The PDK used here is IHP SG13G2 with a modified .lib file: the timing, capacitance and power values were changed, while the .lef, .gds and wire RC files are unchanged. All results below are for the modified .lib, and differ from what the original PDK gives.

--- src/rtl/wb_pkg.sv ---
// wb_pkg: shared entry type, default widths and the round-robin pick helper
// used by the write-back commit unit and its per-channel FIFOs.
package wb_pkg;

  localparam int XLEN_DEF   = 64;
  localparam int REG_AW_DEF = 5;
  localparam int MAX_CH     = 8;

  typedef struct packed {
    logic                  wen;
    logic [REG_AW_DEF-1:0] dest;
    logic [XLEN_DEF-1:0]   data;
  } wb_entry_t;

  // First requester at or after ptr, scanning upward and wrapping at n channels.
  function automatic logic [2:0] rr_pick(input logic [MAX_CH-1:0] req,
                                         input logic [2:0]        ptr,
                                         input logic [3:0]        n);
    logic [3:0] idx;
    logic       found;
    rr_pick = '0;
    found   = 1'b0;
    for (int i = 0; i < MAX_CH; i++) begin
      idx = {1'b0, ptr} + 4'(i);
      if (idx >= n) idx = idx - n;
      if (!found && (4'(i) < n) && req[idx[2:0]]) begin
        rr_pick = idx[2:0];
        found   = 1'b1;
      end
    end
  endfunction

endpackage

--- src/rtl/writeback_commit_unit_fifo.sv ---
// wb_chan_fifo: one channel's circular buffer of packed write-back entries.
// DEPTH must be a power of two so the pointers wrap on their own.
module wb_chan_fifo
  import wb_pkg::*;
#(
  parameter int DEPTH = 2,
  parameter int WIDTH = $bits(wb_entry_t)
) (
  input  logic                     clk,
  input  logic                     reset,
  input  logic                     push,
  input  logic [WIDTH-1:0]         push_data,
  input  logic                     pop,
  output logic [WIDTH-1:0]         pop_data,
  output logic                     full,
  output logic                     empty,
  output logic [$clog2(DEPTH):0]   count
);

  localparam int PW = (DEPTH > 1) ? $clog2(DEPTH) : 1;
  localparam int CW = $clog2(DEPTH) + 1;

  logic [WIDTH-1:0] mem_q [DEPTH];
  logic [PW-1:0]    wr_ptr_q, wr_ptr_d, rd_ptr_q, rd_ptr_d;
  logic [CW-1:0]    count_q, count_d;
  logic             do_push, do_pop;

  assign full     = (count_q == CW'(DEPTH));
  assign empty    = (count_q == '0);
  assign count    = count_q;
  assign pop_data = mem_q[rd_ptr_q];
  assign do_push  = push && !full;
  assign do_pop   = pop && !empty;

  always_comb begin
    wr_ptr_d = do_push ? wr_ptr_q + PW'(1) : wr_ptr_q;
    rd_ptr_d = do_pop  ? rd_ptr_q + PW'(1) : rd_ptr_q;
    count_d  = count_q;
    if (do_push && !do_pop) count_d = count_q + CW'(1);
    if (!do_push && do_pop) count_d = count_q - CW'(1);
  end

  always_ff @(posedge clk) begin
    if (do_push) mem_q[wr_ptr_q] <= push_data;
  end

  always_ff @(posedge clk) begin
    if (reset) begin
      wr_ptr_q <= '0;
      rd_ptr_q <= '0;
      count_q  <= '0;
    end else begin
      wr_ptr_q <= wr_ptr_d;
      rd_ptr_q <= rd_ptr_d;
      count_q  <= count_d;
    end
  end

endmodule

--- src/rtl/writeback_commit_unit.sv ---
// writeback_commit_unit: per-channel result FIFOs arbitrated round-robin onto one
// register-file write port. Define WB_PERF_CNT_EN to add retire/stall counters.
module writeback_commit_unit
  import wb_pkg::*;
#(
  parameter int  NUM_CH     = 2,
  parameter int  XLEN       = XLEN_DEF,
  parameter int  REG_AW     = REG_AW_DEF,
  parameter int  FIFO_DEPTH = 2,
  localparam int CH_W       = (NUM_CH > 1) ? $clog2(NUM_CH) : 1
) (
  input  logic                     clk,
  input  logic                     reset,
  input  logic [NUM_CH-1:0]        in_valid,
  output logic [NUM_CH-1:0]        in_ready,
  input  logic [NUM_CH-1:0]        in_wen,
  input  logic [NUM_CH*REG_AW-1:0] in_dest,
  input  logic [NUM_CH*XLEN-1:0]   in_data,
  output logic                     rf_we,
  output logic [REG_AW-1:0]        rf_waddr,
  output logic [XLEN-1:0]          rf_wdata,
  output logic                     wb_done,
  output logic [CH_W-1:0]          wb_ch,
  output logic                     busy
`ifdef WB_PERF_CNT_EN
  ,
  output logic [31:0]              perf_retired,
  output logic [NUM_CH*32-1:0]     perf_stall
`endif
);

  typedef struct packed {
    logic              wen;
    logic [REG_AW-1:0] dest;
    logic [XLEN-1:0]   data;
  } entry_t;

  localparam int EW    = $bits(entry_t);
  localparam int CNT_W = $clog2(FIFO_DEPTH) + 1;

  logic [NUM_CH-1:0] push, pop, full, empty, nonzero;
  logic [EW-1:0]     push_entry [NUM_CH];
  logic [EW-1:0]     pop_entry  [NUM_CH];
  logic [CNT_W-1:0]  count      [NUM_CH];

  logic [CH_W-1:0]   rr_ptr_q, rr_ptr_d, grant;
  logic [MAX_CH-1:0] req;
  logic              any_req;
  entry_t            sel;

  logic              rf_we_q, rf_we_d, wb_done_q, wb_done_d;
  logic [REG_AW-1:0] rf_waddr_q, rf_waddr_d;
  logic [XLEN-1:0]   rf_wdata_q, rf_wdata_d;
  logic [CH_W-1:0]   wb_ch_q, wb_ch_d;

  // Ready is held low during reset so nothing is offered a slot that reset will clear.
  for (genvar i = 0; i < NUM_CH; i++) begin : g_ch
    assign push_entry[i] = {in_wen[i], in_dest[i*REG_AW +: REG_AW], in_data[i*XLEN +: XLEN]};
    assign in_ready[i]   = !full[i] && !reset;
    assign push[i]       = in_valid[i] && in_ready[i];
    assign pop[i]        = any_req && (grant == CH_W'(i));
    assign nonzero[i]    = (count[i] != '0);

    wb_chan_fifo #(
      .DEPTH (FIFO_DEPTH),
      .WIDTH (EW)
    ) u_fifo (
      .clk       (clk),
      .reset     (reset),
      .push      (push[i]),
      .push_data (push_entry[i]),
      .pop       (pop[i]),
      .pop_data  (pop_entry[i]),
      .full      (full[i]),
      .empty     (empty[i]),
      .count     (count[i])
    );
  end

  always_comb begin
    req                = '0;
    req[NUM_CH-1:0]    = ~empty;
    any_req            = |req;
    grant              = CH_W'(rr_pick(req, 3'(rr_ptr_q), 4'(NUM_CH)));
  end

  always_comb begin
    rr_ptr_d = rr_ptr_q;
    if (any_req) rr_ptr_d = (grant == CH_W'(NUM_CH - 1)) ? '0 : grant + CH_W'(1);
  end

  // Address/data/channel hold between pops; x0 writes retire without a write strobe.
  always_comb begin
    sel        = entry_t'(pop_entry[grant]);
    wb_done_d  = any_req;
    rf_we_d    = any_req && sel.wen && (sel.dest != '0);
    rf_waddr_d = any_req ? sel.dest : rf_waddr_q;
    rf_wdata_d = any_req ? sel.data : rf_wdata_q;
    wb_ch_d    = any_req ? grant    : wb_ch_q;
  end

  always_ff @(posedge clk) begin
    if (reset) begin
      rr_ptr_q   <= '0;
      rf_we_q    <= 1'b0;
      wb_done_q  <= 1'b0;
      rf_waddr_q <= '0;
      rf_wdata_q <= '0;
      wb_ch_q    <= '0;
    end else begin
      rr_ptr_q   <= rr_ptr_d;
      rf_we_q    <= rf_we_d;
      wb_done_q  <= wb_done_d;
      rf_waddr_q <= rf_waddr_d;
      rf_wdata_q <= rf_wdata_d;
      wb_ch_q    <= wb_ch_d;
    end
  end

  assign rf_we    = rf_we_q;
  assign rf_waddr = rf_waddr_q;
  assign rf_wdata = rf_wdata_q;
  assign wb_done  = wb_done_q;
  assign wb_ch    = wb_ch_q;
  assign busy     = (|nonzero) || wb_done_q;

`ifdef WB_PERF_CNT_EN
  logic [31:0]          perf_retired_q;
  logic [NUM_CH*32-1:0] perf_stall_q;

  always_ff @(posedge clk) begin
    if (reset) begin
      perf_retired_q <= '0;
      perf_stall_q   <= '0;
    end else begin
      if (wb_done_q) perf_retired_q <= perf_retired_q + 32'd1;
      for (int i = 0; i < NUM_CH; i++) begin
        if (in_valid[i] && !in_ready[i])
          perf_stall_q[i*32 +: 32] <= perf_stall_q[i*32 +: 32] + 32'd1;
      end
    end
  end

  assign perf_retired = perf_retired_q;
  assign perf_stall   = perf_stall_q;
`endif

endmodule

--- config.mk ---
export PLATFORM = ihp-sg13g2
export DESIGN_NAME = writeback_commit_unit
export DESIGN_NICKNAME = d
export VERILOG_FILES = /design/src/rtl/wb_pkg.sv /design/src/rtl/writeback_commit_unit_fifo.sv /design/src/rtl/writeback_commit_unit.sv
export SDC_FILE = /design/constraint.sdc
export NUM_CORES = 1
export LEC_CHECK = 0
export BUFFER_PORTS_ARGS = -buffer_cell sg13g2_buf_2
export CORE_MARGIN = 25
export CORE_UTILIZATION = 58
export CTS_CLUSTER_SIZE = 8
export DETAILED_ROUTE_END_ITERATION = 16
export LIB_FILES = /design/modified/sg13g2_stdcell_typ_1p20V_25C.lib
export PLACE_DENSITY = 0.81
export SLEW_MARGIN = 5
export SYNTH_ARGS = -nofsm -noshare
export SYNTH_HDL_FRONTEND = slang
export SYNTH_HIERARCHICAL = 1
export SYNTH_SLANG_ARGS = --single-unit
export TNS_END_PERCENT = 20
--- constraint.sdc ---
create_clock -name clk -period 2.45 [get_ports clk]
set_input_delay 0.245 -clock clk [delete_from_list [all_inputs] [get_ports clk]]
set_output_delay 0.245 -clock clk [all_outputs]
set_load 0.01 [all_outputs]
--- ihp-sg13g2_excerpts/config.mk ---
# Excerpt of ihp-sg13g2/config.mk
# The design's config.mk overrides what is set with ?=.
export DONT_USE_CELLS += \
sg13g2_lgcp_1 \
sg13g2_sighold \
sg13g2_slgcp_1 \
sg13g2_dfrbp_2
export IO_PLACER_V ?= Metal2
export IO_PLACER_H ?= Metal3
export MIN_ROUTING_LAYER    ?= Metal2
export MAX_ROUTING_LAYER    ?= Metal5
--- ihp-sg13g2_excerpts/tech.lef ---
# Excerpt of ihp-sg13g2/lef/sg13g2_tech.lef
LAYER Metal2
  TYPE ROUTING ;
  DIRECTION VERTICAL ;
  PITCH 0.48 ;
  WIDTH 0.20 ;
END Metal2
LAYER Metal3
  TYPE ROUTING ;
  DIRECTION HORIZONTAL ;
  PITCH 0.42 ;
  WIDTH 0.20 ;
END Metal3
LAYER Metal4
  TYPE ROUTING ;
  DIRECTION VERTICAL ;
  PITCH 0.48 ;
  WIDTH 0.20 ;
END Metal4
LAYER Metal5
  TYPE ROUTING ;
  DIRECTION HORIZONTAL ;
  PITCH 0.42 ;
  WIDTH 0.20 ;
END Metal5
# Excerpt of ihp-sg13g2/lef/sg13g2_stdcell.lef
SITE CoreSite
  CLASS CORE ;
  SIZE 0.48 BY 3.78 ;
END CoreSite
--- ihp-sg13g2_excerpts/setRC.tcl ---
# Excerpt of ihp-sg13g2/setRC.tcl
# Resistance in kohm and capacitance in pF, per um of wire. Final timing uses extracted values instead.
set_layer_rc -layer Metal2 -resistance 2.53519E-03 -capacitance 1.69121E-04
set_layer_rc -layer Metal3 -resistance 1.54329E-03 -capacitance 1.82832E-04
set_layer_rc -layer Metal4 -resistance 6.31424E-04 -capacitance 1.66454E-04
set_layer_rc -layer Metal5 -resistance 6.84051E-04 -capacitance 8.57431E-05
set_wire_rc -signal -resistance 2.07259E-03 -capacitance 1.73072E-04
set_wire_rc -clock -resistance 2.48603E-03 -capacitance 1.44812E-04
--- ihp-sg13g2_excerpts/modified/cells.lib ---
/* Modified .lib (not the original IHP SG13G2 values) */
/* Excerpt of the modified library that the flow read. It holds, for a selection of cell families,
   the type with the most total area after synthesis of run 1. It also covers part of the worst
   setup path after layout of run 1. Some of that path's arcs have their delay table, with only the
   index points near the path's slews and loads. Of an arc's conditions, only those that set its
   delay on the path are kept. The other tables are samples, cut to their first index points.
   Everything else is left out. */
/* /design/modified/sg13g2_stdcell_typ_1p20V_25C.lib (modified) */
library (sg13g2_stdcell_typ_1p20V_25C) {
  delay_model : table_lookup;
  capacitive_load_unit (1,pf);
  leakage_power_unit : "1pW";
  time_unit : "1ns";
  voltage_unit : "1V";
  nom_voltage : 1.2;
  power_lut_template (POWER_7x7ds1) {
    variable_1 : input_transition_time;
    variable_2 : total_output_net_capacitance;
  }
  lu_table_template (TIMING_DELAY_7x7ds1) {
    variable_1 : input_net_transition;
    variable_2 : total_output_net_capacitance;
  }
  power_lut_template (passive_POWER_7x1ds1) {
    variable_1 : input_transition_time;
  }
  cell (sg13g2_a21oi_1) {
    area : 9.072;
    cell_leakage_power : 69.831;
    pin (Y) {
      direction : "output";
      function : "!((A1*A2)+B1)";
      timing () {
        related_pin : "A1";
        timing_sense : negative_unate;
        timing_type : combinational;
        cell_rise (TIMING_DELAY_7x7ds1) {
          index_1 ("0.0186, 0.0966, 0.174");
          index_2 ("0.001, 0.0234");
          values ( \
            "0.0816237, 0.310943", \
            "0.126407, 0.367422", \
            "0.150922, 0.414906" \
          );
        }
      }
      internal_power () {
        related_pin : "B1";
        rise_power (POWER_7x7ds1) {
          index_1 ("0.0186, 0.0966, 0.174");
          index_2 ("0.001, 0.0234");
          values ( \
            "0.00308669, 0.00370255", \
            "0.00300488, 0.00336001", \
            "0.00321684, 0.00325465" \
          );
        }
      }
    }
    pin (A1) {
      direction : "input";
      capacitance : 0.00286322;
    }
    pin (A2) {
      direction : "input";
      capacitance : 0.00289702;
    }
    pin (B1) {
      direction : "input";
      capacitance : 0.00273438;
    }
  }
  cell (sg13g2_and2_1) {
    area : 9.072;
    cell_leakage_power : 75.6855;
    pin (X) {
      direction : "output";
      function : "(A*B)";
      timing () {
        related_pin : "B";
        timing_sense : positive_unate;
        timing_type : combinational;
        cell_rise (TIMING_DELAY_7x7ds1) {
          index_1 ("0.0966, 0.174");
          index_2 ("0.0234, 0.039");
          values ( \
            "0.178271, 0.223662", \
            "0.201438, 0.246889" \
          );
        }
      }
    }
    pin (A) {
      direction : "input";
      capacitance : 0.00249171;
    }
    pin (B) {
      direction : "input";
      capacitance : 0.0024854;
    }
  }
  cell (sg13g2_buf_1) {
    area : 7.2576;
    pin (X) {
      direction : "output";
      function : "A";
      timing () {
        related_pin : "A";
        timing_sense : positive_unate;
        timing_type : combinational;
        cell_fall (TIMING_DELAY_7x7ds1) {
          index_1 ("0.0966, 0.174, 0.3294");
          index_2 ("0.039, 0.0648");
          values ( \
            "0.27094, 0.358823", \
            "0.303739, 0.391856", \
            "0.351215, 0.43943" \
          );
        }
      }
    }
    pin (A) {
      direction : "input";
      capacitance : 0.00226339;
    }
  }
  cell (sg13g2_buf_16) {
    area : 45.36;
    cell_leakage_power : 969.773;
    pin (X) {
      direction : "output";
      function : "A";
    }
    pin (A) {
      direction : "input";
      capacitance : 0.0170499;
    }
  }
  cell (sg13g2_dfrbpq_1) {
    area : 48.9888;
    cell_leakage_power : 617.724;
    pin (Q) {
      direction : "output";
      function : "IQ";
      timing () {
        related_pin : "CLK";
        timing_sense : non_unate;
        timing_type : rising_edge;
        cell_rise (TIMING_DELAY_7x7ds1) {
          index_1 ("0.0186, 0.0966");
          index_2 ("0.0234, 0.039");
          values ( \
            "0.217125, 0.259575", \
            "0.254508, 0.297071" \
          );
        }
      }
    }
    pin (CLK) {
      direction : "input";
      capacitance : 0.00357289;
      internal_power () {
        rise_power (passive_POWER_7x1ds1) {
          index_1 ("0.0186, 0.0966");
          values ( \
            "0.0149132, 0.0143917" \
          );
        }
      }
    }
    pin (D) {
      direction : "input";
      capacitance : 0.00183131;
    }
    pin (RESET_B) {
      direction : "input";
      capacitance : 0.00656179;
    }
    ff (IQ,IQN) {
      clear : "RESET_B'";
      clocked_on : "CLK";
      next_state : "D";
    }
  }
  cell (sg13g2_inv_1) {
    area : 5.4432;
    cell_leakage_power : 71.8236;
    pin (Y) {
      direction : "output";
      function : "!(A)";
    }
    pin (A) {
      direction : "input";
      capacitance : 0.00326889;
    }
  }
  cell (sg13g2_inv_4) {
    area : 10.8864;
    pin (Y) {
      direction : "output";
      function : "!(A)";
      timing () {
        related_pin : "A";
        timing_sense : negative_unate;
        timing_type : combinational;
        cell_fall (TIMING_DELAY_7x7ds1) {
          index_1 ("0.0186, 0.0966, 0.174");
          index_2 ("0.001, 0.0936");
          values ( \
            "0.0198428, 0.0879794", \
            "0.039016, 0.143566", \
            "0.0487194, 0.184985" \
          );
        }
      }
    }
    pin (A) {
      direction : "input";
      capacitance : 0.0127921;
    }
  }
  cell (sg13g2_mux2_1) {
    area : 18.144;
    cell_leakage_power : 256.193;
    pin (X) {
      direction : "output";
      function : "(!S*A0)+(S*A1)";
      internal_power () {
        related_pin : "S";
        rise_power (POWER_7x7ds1) {
          index_1 ("0.0186, 0.0966, 0.174");
          index_2 ("0.001, 0.0234, 0.039");
          values ( \
            "0.0111644, 0.0116326, 0.0116664", \
            "0.0110521, 0.0114965, 0.0115683", \
            "0.0110137, 0.011371, 0.0114468" \
          );
        }
      }
    }
    pin (A0) {
      direction : "input";
      capacitance : 0.00297519;
    }
    pin (A1) {
      direction : "input";
      capacitance : 0.00308653;
    }
    pin (S) {
      direction : "input";
      capacitance : 0.00540383;
    }
  }
  cell (sg13g2_mux2_2) {
    area : 19.9584;
    pin (X) {
      direction : "output";
      function : "(!S*A0)+(S*A1)";
      timing () {
        related_pin : "S";
        timing_sense : positive_unate;
        timing_type : combinational;
        when : "(!A0 * A1)";
        cell_fall (TIMING_DELAY_7x7ds1) {
          index_1 ("0.174, 0.3294");
          index_2 ("0.001, 0.0468, 0.078");
          values ( \
            "0.262674, 0.375969, 0.430085", \
            "0.317597, 0.435638, 0.490489" \
          );
        }
      }
    }
    pin (A0) {
      direction : "input";
      capacitance : 0.00296613;
    }
    pin (A1) {
      direction : "input";
      capacitance : 0.00307654;
    }
    pin (S) {
      direction : "input";
      capacitance : 0.00539513;
    }
  }
  cell (sg13g2_nand2_1) {
    area : 7.2576;
    cell_leakage_power : 48.7474;
    pin (Y) {
      direction : "output";
      function : "!(A*B)";
    }
    pin (A) {
      direction : "input";
      capacitance : 0.00328996;
    }
    pin (B) {
      direction : "input";
      capacitance : 0.00339506;
    }
  }
  cell (sg13g2_nand2b_2) {
    area : 14.5152;
    pin (Y) {
      direction : "output";
      function : "!(!A_N*B)";
      timing () {
        related_pin : "A_N";
        timing_sense : positive_unate;
        timing_type : combinational;
        cell_rise (TIMING_DELAY_7x7ds1) {
          index_1 ("0.0186, 0.0966, 0.174, 0.3294");
          index_2 ("0.001, 0.0468, 0.078");
          values ( \
            "0.0835175, 0.167563, 0.221116", \
            "0.131996, 0.216815, 0.270395", \
            "0.164749, 0.250959, 0.304334", \
            "0.212284, 0.30183, 0.355009" \
          );
        }
      }
    }
    pin (A_N) {
      direction : "input";
      capacitance : 0.00250764;
    }
    pin (B) {
      direction : "input";
      capacitance : 0.00640185;
    }
  }
  cell (sg13g2_nor2_1) {
    area : 7.2576;
    cell_leakage_power : 62.1926;
    pin (Y) {
      direction : "output";
      function : "!(A+B)";
      timing () {
        related_pin : "A";
        timing_sense : negative_unate;
        timing_type : combinational;
        cell_rise (TIMING_DELAY_7x7ds1) {
          index_1 ("0.0186, 0.0966, 0.174");
          index_2 ("0.001, 0.0234");
          values ( \
            "0.0486596, 0.200584", \
            "0.0761083, 0.236686", \
            "0.0910229, 0.268187" \
          );
        }
      }
    }
    pin (A) {
      direction : "input";
      capacitance : 0.00322312;
    }
    pin (B) {
      direction : "input";
      capacitance : 0.0030942;
    }
  }
  cell (sg13g2_o21ai_1) {
    area : 9.072;
    cell_leakage_power : 98.7792;
    pin (Y) {
      direction : "output";
      function : "!((A1+A2)*B1)";
      timing () {
        related_pin : "A1";
        timing_sense : negative_unate;
        timing_type : combinational;
        cell_rise (TIMING_DELAY_7x7ds1) {
          index_1 ("0.0186, 0.0966, 0.174");
          index_2 ("0.001, 0.0234");
          values ( \
            "0.0848887, 0.284006", \
            "0.121092, 0.325161", \
            "0.144633, 0.360382" \
          );
        }
      }
    }
    pin (A1) {
      direction : "input";
      capacitance : 0.00451788;
    }
    pin (A2) {
      direction : "input";
      capacitance : 0.0044764;
    }
    pin (B1) {
      direction : "input";
      capacitance : 0.0043009;
    }
  }
  cell (sg13g2_or4_1) {
    area : 14.5152;
    cell_leakage_power : 140.243;
    pin (X) {
      direction : "output";
      function : "(A+B+C+D)";
      timing () {
        related_pin : "A";
        timing_sense : positive_unate;
        timing_type : combinational;
        cell_rise (TIMING_DELAY_7x7ds1) {
          index_1 ("0.0186, 0.0966, 0.174");
          index_2 ("0.001, 0.0234");
          values ( \
            "0.072954, 0.148166", \
            "0.11948, 0.194527", \
            "0.151631, 0.228012" \
          );
        }
      }
    }
    pin (A) {
      direction : "input";
      capacitance : 0.00251021;
    }
    pin (B) {
      direction : "input";
      capacitance : 0.00242224;
    }
    pin (C) {
      direction : "input";
      capacitance : 0.00239046;
    }
    pin (D) {
      direction : "input";
      capacitance : 0.00231082;
    }
  }
  cell (sg13g2_tiehi) {
    area : 7.2576;
    cell_leakage_power : 44.7109;
    pin (L_HI) {
      direction : "output";
      function : "1";
    }
  }
  cell (sg13g2_xor2_1) {
    area : 14.5152;
    cell_leakage_power : 166.335;
    pin (X) {
      direction : "output";
      function : "(A^B)";
      timing () {
        related_pin : "A";
        timing_sense : non_unate;
        timing_type : combinational;
        cell_rise (TIMING_DELAY_7x7ds1) {
          index_1 ("0.0186, 0.0966, 0.174");
          index_2 ("0.001, 0.0234");
          values ( \
            "0.102771, 0.333667", \
            "0.152844, 0.391592", \
            "0.183487, 0.440353" \
          );
        }
      }
    }
    pin (A) {
      direction : "input";
      capacitance : 0.00568782;
    }
    pin (B) {
      direction : "input";
      capacitance : 0.00508425;
    }
  }
}
# results with the modified .lib
# After elaboration in Yosys (flattened, before gate mapping)
# Memories as Yosys holds them, arrays and structs flattened. A register that Yosys moved wholly into a read port is not among the register bits.
# Cells that the tools add are included.
# Widths: inputs -> output; s select.
[op_classes]
n_reduce_logical = 37
n_addsub = 12
eq_ne = 2
bitwise_logic = 3
n_lt_le_gt_ge = 5
muxes = 25
[op_table]
columns = ["operator", "count"]
rows = [
  ["$mux 70", 3],
  ["$logic_and 1x1->1", 17],
  ["$mux 1", 14],
  ["$logic_not 1->1", 10],
  ["$lt 3x4->1 const B", 2],
  ["$mux 2", 4],
  ["$reduce_bool 2->1", 4],
  ["$bmux 1 s3", 2],
  ["$mux 3", 2],
  ["$add 1x1->1 const B", 5],
  ["$reduce_bool 5->1", 1],
  ["$add 2x1->2 const B", 2],
  ["$eq 2x2->1 const B", 2],
  ["$ge 2x2->1 const B", 2],
  ["$logic_not 2->1", 2],
  ["$reduce_or 2->1", 2],
  ["$sub 2x1->2 const B", 2],
  ["$sub 1x2->3 const B", 1],
  ["$sub 2x2->3 const B", 1],
  ["$add 1x1->2 const B", 1],
  ["$ge 1x2->1 const B", 1],
  ["$not 1->2", 1],
  ["$not 2->2", 1],
  ["$logic_or 1x1->1", 1],
  ["$not 1->1", 1],
]
[word_totals]
mem_bits_rw = 280
inputBits = 144
memories = 2
word_cells = 98
ff_bits = 81
output_inout_bits = 75
[mem_list]
columns = ["memory", "depth", "width", "rd", "rd_ports_with_merged_regs", "write_ports", "line_no", "text"]
rows = [
  ["g_ch[0].u_fifo.mem_q", 2, 70, 1, 1, 1, "writeback_commit_unit_fifo.sv:23", "logic [WIDTH-1:0] mem_q [DEPTH];"],
  ["g_ch[1].u_fifo.mem_q", 2, 70, 1, 1, 1, "writeback_commit_unit_fifo.sv:23", ""],
]

# Longest topological paths before layout
# Gate-level depths: netlist of run 1.
[logic_depth]
depth_word = 15
depth_mapped = 11
ltp_nobuf = 7

# Hierarchy
# Netlist of run 1, hierarchy kept.
[by_module_without_submodules]
columns = ["module", "cells_per_inst", "instances", "seq_area_each_um2", "area_per_inst_um2"]
rows = [
  ["wb_chan_fifo", 407, 2, 7103.4, 11956.9],
  ["writeback_commit_unit", 356, 1, 3576.2, 6126.7],
]

# Worst setup path before layout of run 1
# OpenSTA, ideal clock, no wires.
[synth_path]
path_type = "input-to-reg"
start = "in reset"
end = "mem g_ch[1].u_fifo/mem_q[0][0] in the netlist's numbering"
slack_ns = 0.532
t_required_ns = 2.326
path_buffers = 5
setup_ns = 0.124
arrival_time_ns = 1.794
cell_stages = 10
cell_sequence = "buf_1 buf_1 nor2_1 and2_1 buf_8 inv_1 nor3_2 buf_8 buf_16 mux2_1"
[synth_between]
elab_chain_cells = 6
[synth_lines]
columns = ["element", "line_no", "text"]
rows = [
  ["from (decl)", "writeback_commit_unit.sv:13", "input logic reset,"],
  ["$logic_not 1->1", "writeback_commit_unit.sv:59", "assign in_ready[i] = !full[i] && !reset;"],
  ["$logic_and 1x1->1", "writeback_commit_unit.sv:59", ""],
  ["named net in_ready[1]", "writeback_commit_unit.sv:15", "output logic [NUM_CH-1:0] in_ready,"],
  ["$logic_and 1x1->1", "writeback_commit_unit.sv:60", "assign push[i] = in_valid[i] && in_ready[i];"],
  ["named net push[1]", "writeback_commit_unit.sv:41", "logic [NUM_CH-1:0] push, pop, full, empty, nonzero;"],
  ["$logic_and 1x1->1", "writeback_commit_unit_fifo.sv:32", "assign do_push = push && !full;"],
  ["$mux 1", "writeback_commit_unit_fifo.sv:44", "if (do_push) mem_q[wr_ptr_q] <= push_data;"],
  ["$mux 1 (not written as such)", "writeback_commit_unit_fifo.sv:44", ""],
  ["to (decl)", "writeback_commit_unit_fifo.sv:23", ""],
]
# The timed path passes the listed nets, and every way through them passes these cells.

# Final worst setup path of run 1
[layout_path]
start = "reg g_ch[0].u_fifo.count_q[0]"
end = "mem g_ch[0].u_fifo/mem_q[1][40] in the netlist's numbering"
[layout_between]
elab_chain_cells = 7
[layout_lines]
columns = ["element", "line_no", "text"]
rows = [
  ["from (decl)", "writeback_commit_unit_fifo.sv:25", "logic [CW-1:0] count_q, count_d;"],
  ["from (signal assigned)", "writeback_commit_unit_fifo.sv:55", "count_q <= count_d;"],
  ["$eq 2x2->1", "writeback_commit_unit_fifo.sv:28", "assign full = (count_q == CW'(DEPTH));"],
  ["named net full[0]", "writeback_commit_unit.sv:41", ""],
  ["$logic_not 1->1", "writeback_commit_unit.sv:59", ""],
  ["$logic_and 1x1->1", "writeback_commit_unit.sv:59", ""],
  ["$logic_and 1x1->1", "writeback_commit_unit.sv:60", ""],
  ["named net push[0]", "writeback_commit_unit.sv:41", ""],
  ["$logic_and 1x1->1", "writeback_commit_unit_fifo.sv:32", ""],
  ["$mux 1", "writeback_commit_unit_fifo.sv:44", ""],
  ["$mux 1 (not written as such)", "writeback_commit_unit_fifo.sv:44", ""],
  ["to (decl)", "writeback_commit_unit_fifo.sv:23", ""],
]
# The timed path passes the listed nets, and every way through them passes these cells.

# Use of the excerpt's cells after synthesis of run 1
[synth_cells_by_type]
columns = ["cell_type", "count", "total_area_um2"]
rows = [
  ["dfrbpq_1", 363, 17782.9],
  ["mux2_1", 282, 5116.6],
  ["mux2_2", 140, 2794.2],
  ["a21oi_1", 79, 716.7],
  ["buf_16", 14, 635.0],
  ["nand2_1", 64, 464.5],
  ["o21ai_1", 29, 263.1],
  ["nor2_1", 12, 87.1],
  ["buf_1", 11, 79.8],
  ["inv_1", 12, 65.3],
  ["and2_1", 5, 45.4],
  ["nand2b_2", 2, 29.0],
  ["xor2_1", 2, 29.0],
  ["inv_4", 2, 21.8],
  ["tiehi", 3, 21.8],
  ["or4_1", 1, 14.5],
  ["types not in the excerpt (15)", 149, 1873.7],
  ["total", 1170, 30040.5],
]

# Worst setup path after layout of run 1, arc by arc
# With extracted wires. A load is pins plus wire; the timer also models wire resistance, so a delay can differ from the table's value at that load.
[layout_path_start]
path_type = "reg-to-reg"
launch_clk_at_ns = 0.5308
[layout_path_arcs]
columns = ["cell_type", "pins", "edge_in_out", "wire_delay_in_ns", "input_slew_ns", "fanout", "load_cap_pF", "arc_delay_ns", "t_out_ns"]
rows = [
  ["dfrbpq_1", "CLK -> Q", "rise -> rise", 0.0000, 0.0442, 8, 0.0362, 0.2642, 0.7949],
  ["nand2b_2", "A_N -> Y", "rise -> rise", 0.0002, 0.1491, 4, 0.0289, 0.2062, 1.0013],
  ["inv_4", "A -> Y", "rise -> fall", 0.0005, 0.1051, 3, 0.0151, 0.0565, 1.0584],
  ["nor2_1", "A -> Y", "fall -> rise", 0.0000, 0.0377, 2, 0.0076, 0.1009, 1.1592],
  ["and2_1", "B -> X", "rise -> rise", 0.0000, 0.1044, 8, 0.0365, 0.2184, 1.3777],
  ["nand3_1", "B -> Y", "rise -> fall", 0.0003, 0.1612, 3, 0.0189, 0.2684, 1.6464],
  ["buf_2", "A -> X", "fall -> fall", 0.0004, 0.2288, 8, 0.0611, 0.3290, 1.9757],
  ["buf_1", "A -> X", "fall -> fall", 0.0019, 0.1601, 8, 0.0594, 0.3668, 2.3444],
  ["mux2_2", "S -> X", "fall -> fall", 0.0011, 0.2876, 1, 0.0089, 0.3229, 2.6684],
]
[layout_path_end]
arrival_time_ns = 2.6686
t_required_ns = 2.8669
slack_ns = 0.1983

# results with the modified .lib
==> run_results.csv, run 1 <==
group,metric,value,unit
placement,place_area,34100,sq um
placement,dpl_worst_slack,192,ps
placement,detailed_place_hpwl,43800,microns
pwr,p_leak,938,nW
global_routing,grt_max_degree,9,
sta,post-route-period-util,91.9,%
logic_synthesis,ys_types,31,
detailed_routing,wl_per_cell,29.8,microns
global_routing,antenna_found_initial,0,
logic_synthesis,avgSynthCellArea,25.7,sq um
finish,nFillCells,1860,
logic_synthesis,ys_warn_count,5,
clock_network,clkTransAtPathRegs,40,ps
floorplanning,rows,59,
critical_path,cp_slowest_cell,"buf_1",
detailed_routing,drc,0,
detailed_routing,ant_nets,0,
clock_network,cts_made_buffers,55,
logic_synthesis,netlist_top_cells_count,"dfrbpq_1 (363), mux2_1 (282), mux2_2 (140)",
clock_network,clockRootBuffer,"buf_8",
sta,rsz0062_at_grt,"no",
finish,finish.instance_area,38700,sq um
placement,gp_congestion,0.544,
global_routing,grt-ovfl-total,0,
sta,finalClockSkew,11.2,ps
sta,slew_viol_final,0,
pwr,ir_drop,9.68,mV
sta,fmax,0.444,GHz
logic_synthesis,synth.most_common_cell,"dfrbpq_1",
global_routing,grt_pass1_vias,12000,
clock_network,post-cts-setup-buffer-count,0,
logic_synthesis,synth_flop_cell,"dfrbpq_1",
hold_path,min_path_type,"in2reg",
floorplanning,start_util,59.3,%
critical_path,crit_path_start_kind,"register",
job,drv_cap,0,
logic_synthesis,yosysTopAreaCellShare,59.2,%
finish,area_growth,28.8,%
placement,portBuffers,218,
critical_path,rrSetupSlack,200,ps
floorplanning,design.portCount,219,
floorplanning,die-area,77100,sq um
hold_path,whs_path_depth,2,
critical_path,cp.required,2870,ps
clock_network,cts-htree-levels,3,
pwr,p_per_area,596,nW/um^2
critical_path,r2r_start,"g_ch[0].u_fifo/count[0]",
hold_path,worstHoldStart,"in_data[32]",
critical_path,crit_chain,"nand2b_2 -> inv_4 -> nor2_1 -> and2_1 -> nand3_1 -> buf_2 -> buf_1 -> mux2_2",
critical_path,rr_endpoint,"g_ch[0].u_fifo/mem_q[1][40]",
hold_path,hold_end,"g_ch[0].u_fifo/mem_q[0][32]",
sta,slew_headroom,78.1,%
finish,seqCellArea,17800,sq um
critical_path,ff2ff_path_depth,8,
sta,finalCriticalPeriod,2250,ps
sta,hold_viol,0,
logic_synthesis,yosysSeqAreaShare,59.2,%
detailed_routing,drt_iter0_drc,398,
finish,multi_input_area,10500,sq um
pwr,power.total,23.1,mW
critical_path,cpPeakStageDelay,370,ps
detailed_routing,vias_per_cell,5.53,
sta,setup_viol,0,
floorplanning,core-area,50600,sq um
critical_path,critPathKind,"reg2reg",
global_routing,grtUsageTotal,9.85,%
logic_synthesis,ys_ff_latch,363,
finish,drive_gt1_share,23.4,%
placement,dp_cells,1794,
sta,worstMarginPinSlew,548,ps
logic_synthesis,synth_area,30000,sq um
critical_path,crit_path_end_kind,"register",
sta,drv_fanout,0,
outcome,status,"complete, no violations",
critical_path,crit_arrival,2670,ps
floorplanning,die_h,278,microns
clock_network,cts.sinks,363,
logic_synthesis,yosys-top-cells-area,"dfrbpq_1 (59%), mux2_1 (17%), mux2_2 (9.3%), a21oi_1 (2.4%), a22oi_1 (2.2%)",
clock_network,clock_path_buffers,3,
critical_path,crit_start,"g_ch[0].u_fifo/count[0]",
critical_path,path_max_fanout,8,
sta,hold_ws,25.6,ps
finish,n_antenna_cell,0,
logic_synthesis,yosysTopAreaCell,"dfrbpq_1",
floorplanning,die_width,278,microns
finish,stdcell_count,1983,
global_routing,grt_pass1_wl,88800,microns
floorplanning,taps,0,
finish,final_util,76.4,%
finish,nets,2126,
detailed_routing,num_vias,11000,
sta,fin_ws,198,ps
detailed_routing,routed_wl,59000,microns
detailed_routing,dr.pass1.iters,4,
clock_network,clock_latency,540,ps
clock_network,cts_tree,"done",
sta,tns,0,ps
logic_synthesis,syn-instance-count,1170,
-- where the power goes --
| part | switching (mW) | internal (mW) |
|---|---|---|
| Clock | 1.87 | 4.22 |
| Sequential | 0.570 | 13.4 |
| Combinational | 0.997 | 1.99 |
-- sequential cells by signal, summed over array words and instances (netlist names), named ones only --
| name | flops |
|---|---|
| g_ch.u_fifo/mem_q | 280 |
| rf_wdata | 64 |
| rf_waddr | 5 |
| g_ch.u_fifo/count | 4 |
| g_ch.u_fifo/rd_ptr_q | 2 |
| g_ch.u_fifo/wr_ptr_q | 2 |
| rf_we | 1 |
| rr_ptr_q | 1 |
| wb_ch | 1 |
| wb_done | 1 |
-- cells by family (layout without fill, tap and decap cells) --
group / Yosys count / count (layout) / share of synthesized area (%)
other cells: 3 / 363 / 0.0725
xor+xnor: 2 / 2 / 0.0966
mux: 422 / 422 / 26.3
compound gates: 172 / 172 / 5.59
simple gates: 107 / 107 / 2.95
flops: 363 / 363 / 59.2
buf+inv: 101 / 554 / 5.76
-- placed cells by master (no fill, tap or decap) --
cell type,count
dfrbpq_1,363
tiehi,363
mux2_1,282
buf_2,251
mux2_2,140
dlygate4sd3_1,131
buf_1,90
a21oi_1,79
nand2_1,64
a22oi_1,62
buf_16,49
o21ai_1,29
buf_8,15
inv_1,12
nor2_1,12
nand2b_1,6
and2_1,5
nand3_1,4
nand3b_1,4
buf_4,3
nor4_1,2
nor3_1,2
nand2b_2,2
inv_4,2
nor3_2,2
xor2_1,2
a21o_1,2
inv_2,1
nor2b_1,1
or4_1,1
nand4_1,1
and3_1,1
-- critical path, delay by kind of cell (launching register included) --
kind                   cells  cell delay (ps)
buffers and inverters      3              760
flip-flops                 1              260
multiplexers               1              320
AND/OR/NAND/NOR            4              800
-- worst max path at each step --
stage	end	slack (ps)	depth (start not counted)
2_1_floorplan	g_ch[1].u_fifo/mem_q[0][0]	530	10
3_3_place_gp	g_ch[0].u_fifo/mem_q[1][24]	280	8
3_5_place_dp	g_ch[0].u_fifo/mem_q[1][58]	190	8
4_1_cts	g_ch[0].u_fifo/mem_q[1][65]	140	8
5_1_grt	g_ch[0].u_fifo/mem_q[1][40]	8	8
6_report	g_ch[0].u_fifo/mem_q[1][40]	200	8
-- layer usage --
| metal | part of all wire (%) | GRT usage, % | wire length, microns |
|---|---|---|---|
| Metal3 | 42 | 15.0 | 24700 |
| Metal2 | 56 | 25.3 | 33300 |
| Metal4 | 1.8 | 0.139 | 1080 |
| Metal5 | 0 | 0 | 0 |
-- final cells by class --
type,count,area share (%)
Sequential cell,363,45.9
Multi-Input combinational cell,703,27.1
Timing Repair Buffer,481,13.6
Tie cell,363,6.81
Clock buffer,58,6.29
Inverter,15,0.244
-- repair_timing --
| item | CTS | global route |
|---|---|---|
| hold buffers | 130 | 1 |
| gates resized for setup | 0 | 3 |
| endpoints found under the setup margin | 0 | 14 |
| endpoints found under the hold margin | 236 | 2 |
(Power assumes the default switching activity.)
==> inputs of run 2 (changes only) <==
--- a/config.mk
+++ b/config.mk
@@ -5,13 +5,14 @@
 export SDC_FILE = /design/constraint.sdc
 export NUM_CORES = 1
 export LEC_CHECK = 0
-export BUFFER_PORTS_ARGS = -buffer_cell sg13g2_buf_2
+export ABC_CLOCK_PERIOD_IN_PS = 2450
 export CORE_MARGIN = 25
-export CORE_UTILIZATION = 58
+export CORE_UTILIZATION = 62
 export CTS_CLUSTER_SIZE = 8
 export DETAILED_ROUTE_END_ITERATION = 16
+export DONT_BUFFER_PORTS = 1
 export LIB_FILES = /design/modified/sg13g2_stdcell_typ_1p20V_25C.lib
-export PLACE_DENSITY = 0.81
+export PLACE_DENSITY = 0.8
 export SLEW_MARGIN = 5
 export SYNTH_ARGS = -nofsm -noshare
 export SYNTH_HDL_FRONTEND = slang
# results with the modified .lib
==> run 2 against run 1 <==
Against the previous run:
- clock skew rose by 4.5 ps
- largest cell class unchanged
- critical path depth fell by 1
- sequential share of layout area rose by 1.8 points
- power fell by 0.80%
- via count fell by 4.6%
- largest power group unchanged
- global-route usage rose by 0.42 points
- cell area fell by 3.9%
- maximum frequency fell by 1.2%
- register-to-register slack got worse by 30 ps
- setup slack got worse by 27 ps
- final cell count fell by 9.7%
==> run_results.csv, run 2 (synthesis results as in run 1) <==
group,metric,value,unit
sta,fmax,0.439,GHz
clock_network,cts.sinks,363,
floorplanning,start_util,63.6,%
critical_path,crit_arrival,2700,ps
detailed_routing,wl_metal4,1310,microns
clock_network,cts_tree,"done",
critical_path,cpPeakStageDelay,660,ps
detailed_routing,dr.pass1.iters,5,
critical_path,crit_path_start_kind,"register",
finish,largest_reg_flops,280,
sta,rsz0062_at_grt,"yes",
job,drv_cap,0,
hold_path,min_path_type,"in2reg",
detailed_routing,ant_nets,0,
detailed_routing,drc,0,
clock_network,cts_made_buffers,55,
sta,post-route-period-util,93.0,%
floorplanning,die_width,270,microns
placement,portBuffers,0,
critical_path,crit_path_end_kind,"register",
critical_path,ff2ff_path_depth,7,
critical_path,path_max_fanout,8,
clock_network,post-cts-setup-buffer-count,0,
clock_network,clock_latency,540,ps
global_routing,grt_max_degree,60,
global_routing,grtUsageTotal,10.3,%
floorplanning,rows,57,
pwr,ir_drop,5.15,mV
finish,final_util,78.7,%
outcome,status,"complete, no violations",
clock_network,cts-htree-levels,3,
sta,drv_fanout,0,
floorplanning,design.portCount,219,
clock_network,clockRootBuffer,"buf_8",
global_routing,grt_pass1_vias,11200,
sta,finalCriticalPeriod,2280,ps
sta,finalClockSkew,15.8,ps
finish,nets,1933,
pwr,p_leak,839,nW
floorplanning,die-area,73000,sq um
finish,top_register,"g_ch.u_fifo/mem_q",
finish,area_growth,23.9,%
detailed_routing,drt-metal2-wl,33000,microns
floorplanning,taps,0,
placement,detailed_place_hpwl,41400,microns
global_routing,grt-ovfl-total,0,
sta,setup_viol,0,
finish,drive_gt1_share,14.1,%
detailed_routing,routed_wl,58700,microns
hold_path,whs_path_depth,4,
detailed_routing,route.metal3.wl,24400,microns
clock_network,clock_path_buffers,3,
clock_network,clkTransAtPathRegs,50,ps
floorplanning,core-area,47300,sq um
detailed_routing,wl_per_cell,32.8,microns
finish,n_antenna_cell,0,
critical_path,crit_chain,"nor2_2 -> o21ai_1 -> inv_2 -> buf_1 -> a22oi_1 -> a21oi_2 -> dlygate4sd3_1",
global_routing,antenna_found_initial,0,
finish,final_cell_mix,"dfrbpq_1 (363), tiehi (363), mux2_1 (282), dlygate4sd3_1 (157), mux2_2 (140)",
sta,slew_viol_final,0,
placement,gp_congestion,0.531,
sta,worstMarginPinSlew,465,ps
critical_path,cp.required,2870,ps
pwr,p_per_area,615,nW/um^2
critical_path,cp_slowest_cell,"dlygate4sd3_1",
floorplanning,die_h,270,microns
detailed_routing,drt_iter0_drc,524,
detailed_routing,vias_per_cell,5.85,
global_routing,grt_pass1_wl,86600,microns
pwr,power.total,22.9,mW
detailed_routing,num_vias,10500,
sta,slew_headroom,81.5,%
sta,hold_viol,0,
critical_path,critPathKind,"reg2reg",
run 2: cell count changes in the layout (fill, tap and decap cells not counted), sizes merged:
cell / delta
buf: -219
dlygate4sd3: +26
run 2: report_power, final:
| part | switching, mW | internal (mW) | total, mW |
|---|---|---|---|
| logic | 0.883 | 1.85 | 2.73 |
| registers | 0.653 | 13.4 | 14.1 |
| clock network | 1.86 | 4.22 | 6.08 |
run 2: per-stage QoR:
step	instances	hold WS, ps	instance area (sq um)	setup slack, ps	setup TNS [ps]
global placement	1565	354	32100	246	0
floorplan	1530	305	32700	532	0
CTS	1780	192	37100	4.96	0
finish	1790	206	37200	172	0
detailed placement	1565	358	32100	160	0
global route	1790	220	37200	-4.28	-4.28
run 2: path summary, 6_finish.rpt:
kind	startpoint	to	slack (ps)
max	g_ch[0].u_fifo/count[1]	rf_wdata[12]	170
min	reset	rf_wdata[0]	210
max reg2reg	g_ch[0].u_fifo/count[1]	rf_wdata[12]	170
min reg2reg	g_ch[1].u_fifo/mem_q[0][62]	g_ch[1].u_fifo/mem_q[0][62]	370
run 2: final cells by class:
| type | count | area [sq um] |
|---|---|---|
| inverters | 15 | 94.3 |
| clock buffers | 58 | 2430 |
| fillers | 1631 | 10100 |
| tie cells | 363 | 2630 |
| multi-input cells | 703 | 10500 |
| repair buffers | 288 | 3750 |
| flip-flops and latches | 363 | 17800 |
run 2: what timing repair did:
action                                  in CTS  in global routing
hold buffers                               157                  0
resized for setup                            0                  9
endpoints found under the setup margin       0                 21
endpoints found under the hold margin      355                  0
run 2: critical path: cells and delay by family (launching register included):
| kind | cells | cell delay, ps |
|---|---|---|
| compound gates | 3 | 650 |
| buf+inv | 3 | 1080 |
| simple gates | 1 | 160 |
| flops | 1 | 270 |
run 2: metal layers:
metal   vias to the layer above  share of wire, %  track usage [%]
Metal1                     5369                 -                -
Metal2                     4870                56             26.9
Metal3                      220                42             15.3
Metal4                        4               2.2            0.177
Metal5                        -             0.010                0
==> inputs of run 3 (changes only) <==
--- a/config.mk
+++ b/config.mk
@@ -16,6 +16,5 @@
 export SLEW_MARGIN = 5
 export SYNTH_ARGS = -nofsm -noshare
 export SYNTH_HDL_FRONTEND = slang
-export SYNTH_HIERARCHICAL = 1
 export SYNTH_SLANG_ARGS = --single-unit
 export TNS_END_PERCENT = 20
# results with the modified .lib
==> run 3 against run 2 <==
Against the previous run:
- die area up 1.3%
- critical path type unchanged
- maximum frequency down 3.1%
- setup slack worse by 72 ps
- first-iteration DRC count down 7.1%
- via count up 4.1%
- sequential share of layout area down 0.50 points
- cell area up 1.1%
- routed wire length up 1.1%
- global-route usage down 0.068 points
- area after synthesis up 1.5%
- synthesized cell count up 9.8%
- critical endpoint is now rf_wdata[35]
- sequential power up 4%
==> run_results.csv, run 3 <==
group,metric,value,unit
critical_path,crit_arrival,2760,ps
detailed_routing,routed_wl,59400,microns
placement,gp_congestion,0.526,
critical_path,critPathKind,"reg2reg",
sta,fmax,0.426,GHz
outcome,status,"complete, no violations",
critical_path,cp.required,2860,ps
sta,worstMarginPinSlew,425,ps
hold_path,min_path_type,"in2reg",
logic_synthesis,yosysTopAreaCell,"dfrbpq_1",
global_routing,grt_pass1_vias,11400,
critical_path,r2r_start,"g_ch[0].u_fifo.count[0]",
clock_network,cts_made_buffers,55,
global_routing,grt-ovfl-total,0,
sta,slew_headroom,83.1,%
sta,drv_fanout,0,
floorplanning,die_h,272,microns
sta,tns,0,ps
finish,nets,2070,
finish,final_util,77.5,%
finish,final_cell_mix,"mux2_1 (365), dfrbpq_1 (363), tiehi (363), dlygate4sd3_1 (167), a21oi_1 (133)",
finish,mostFrequentLayoutCell,"mux2_1",
logic_synthesis,synthXorXnorAreaFrac,0.286,%
critical_path,crit_path_end_kind,"register",
sta,post-route-period-util,95.9,%
logic_synthesis,avgSynthCellArea,23.7,sq um
pwr,ir_drop,8.40,mV
hold_path,worstHoldStart,"in_valid[0]",
logic_synthesis,synth_flop_cell,"dfrbpq_1",
critical_path,crit_path_start_kind,"register",
finish,finish.instance_area,37600,sq um
detailed_routing,num_vias,10900,
clock_network,clock_path_buffers,3,
floorplanning,taps,0,
pwr,p_leak,871,nW
floorplanning,core-area,48500,sq um
placement,place_area,32300,sq um
finish,n_antenna_cell,0,
logic_synthesis,synth_area,30500,sq um
global_routing,grt_pass1_wl,86600,microns
floorplanning,start_util,62.9,%
clock_network,clock_latency,540,ps
clock_network,clockRootBuffer,"buf_8",
hold_path,whs_path_depth,3,
logic_synthesis,yosys.area_share.simple,7.27,%
logic_synthesis,syn-instance-count,1285,
logic_synthesis,synthMuxAreaShare,21.8,%
finish,area_growth,23.3,%
finish,top_register,"g_ch.u_fifo.mem_q",
pwr,p_per_area,668,nW/um^2
logic_synthesis,synth.most_common_cell,"mux2_1",
sta,finalClockSkew,17.7,ps
detailed_routing,drt_iter0_drc,487,
global_routing,grtUsageTotal,10.2,%
sta,slew_viol_final,0,
floorplanning,rows,58,
logic_synthesis,ys_types,31,
detailed_routing,drc,0,
floorplanning,design.portCount,219,
clock_network,cts_tree,"done",
logic_synthesis,yosysSeqAreaShare,58.3,%
logic_synthesis,synth_compound_area_share,5.50,%
logic_synthesis,synth_comb_area_leader,"multiplexers",
job,drv_cap,0,
placement,detailed_place_hpwl,41800,microns
floorplanning,die-area,73900,sq um
logic_synthesis,yosysTopAreaCellShare,58.3,%
detailed_routing,ant_nets,0,
sta,hold_ws,92.2,ps
finish,largest_reg_flops,280,
placement,portBuffers,0,
logic_synthesis,yosys-top-cells-area,"dfrbpq_1 (58%), mux2_1 (22%), a21oi_1 (4.0%), nand2_1 (3.1%), buf_16 (2.7%)",
critical_path,crit_start,"g_ch[0].u_fifo.count[0]",
finish,drive_gt1_share,6.43,%
finish,nFillCells,1706,
sta,setup_viol,0,
logic_synthesis,ys_warn_count,1,
logic_synthesis,ys_ff_latch,363,
clock_network,cts-htree-levels,3,
clock_network,clkTransAtPathRegs,50,ps
sta,hold_viol,0,
detailed_routing,vias_per_cell,5.65,
logic_synthesis,netlist_top_cells_count,"mux2_1 (365), dfrbpq_1 (363), a21oi_1 (133)",
detailed_routing,dr.pass1.iters,5,
critical_path,path_max_fanout,8,
global_routing,antenna_found_initial,0,
floorplanning,die_width,272,microns
clock_network,cts.sinks,363,
detailed_routing,wl_per_cell,30.8,microns
pwr,power.total,25.1,mW
sta,finalCriticalPeriod,2350,ps
critical_path,ff2ff_path_depth,7,
global_routing,grt_max_degree,58,
## run 3: cell types whose count changed after synthesis, moves of 29 or more
| cell | change |
|---|---|
| nor2b_1 | +60 |
| nand3_1 | +29 |
| mux2_1 | +83 |
| a21oi_1 | +54 |
| nand2_1 | +67 |
| mux2_2 | -138 |
## run 3: cell type report
cell class | count | area (sq um) | area share, %
clock buffer | 58 | 2430 | 6.47
inverter | 5 | 29.0 | 0.0772
multi-input combinational | 819 | 10700 | 28.3
sequential | 363 | 17800 | 47.3
tie | 363 | 2630 | 7.01
timing repair buffer | 319 | 4070 | 10.8
## run 3: routing by layer
layer | GRT usage [%] | share of wire [%] | wire length (microns)
Metal5 | 0 | 0.079 | 47
Metal3 | 15.7 | 42 | 24700
Metal2 | 26.1 | 55 | 32900
Metal4 | 0.123 | 2.8 | 1690
## run 3: metrics by stage
step           setup WS, ps  instances
3_3_place_gp            477       1688
6_report                100       1927
4_1_cts                24.1       1914
3_5_place_dp            304       1689
5_1_grt               -9.15       1927
2_1_floorplan           993       1647
## run 3: worst paths after layout
path / end / slack [ps]
worst max register to register: rf_wdata[35] / 100
worst min-delay path: g_ch[0].u_fifo.wr_ptr_q / 90
worst max-delay path: rf_wdata[35] / 100
worst min register to register: g_ch[0].u_fifo.mem_q[0][63] / 360
## run 3: worst max-delay path, cell delays in order (launching register included)
cell,delay [ps]
dfrbpq_1,230
or2_2,180
a21oi_2,220
buf_2,320
buf_1,270
a22oi_1,210
a21oi_1,180
dlygate4sd3_1,610
## run 3: logic make-up after synthesis
family / count (synthesis)
compound gates: 175
xor+xnor: 6
buf+inv: 102
flops: 363
mux: 367
other cells: 1
simple gates: 271
## run 3: report_power, final
group	internal [mW]	switching, mW
registers	13.8	0.822
clock network	4.22	1.87
logic	2.64	1.77
total	20.7	4.47
## run 3: what timing repair did
item	CTS	global route
setup buffers	0	4
resized for setup	0	12
hold endpoints to repair	361	0
hold buffers	167	0
endpoints found under the setup margin	0	13
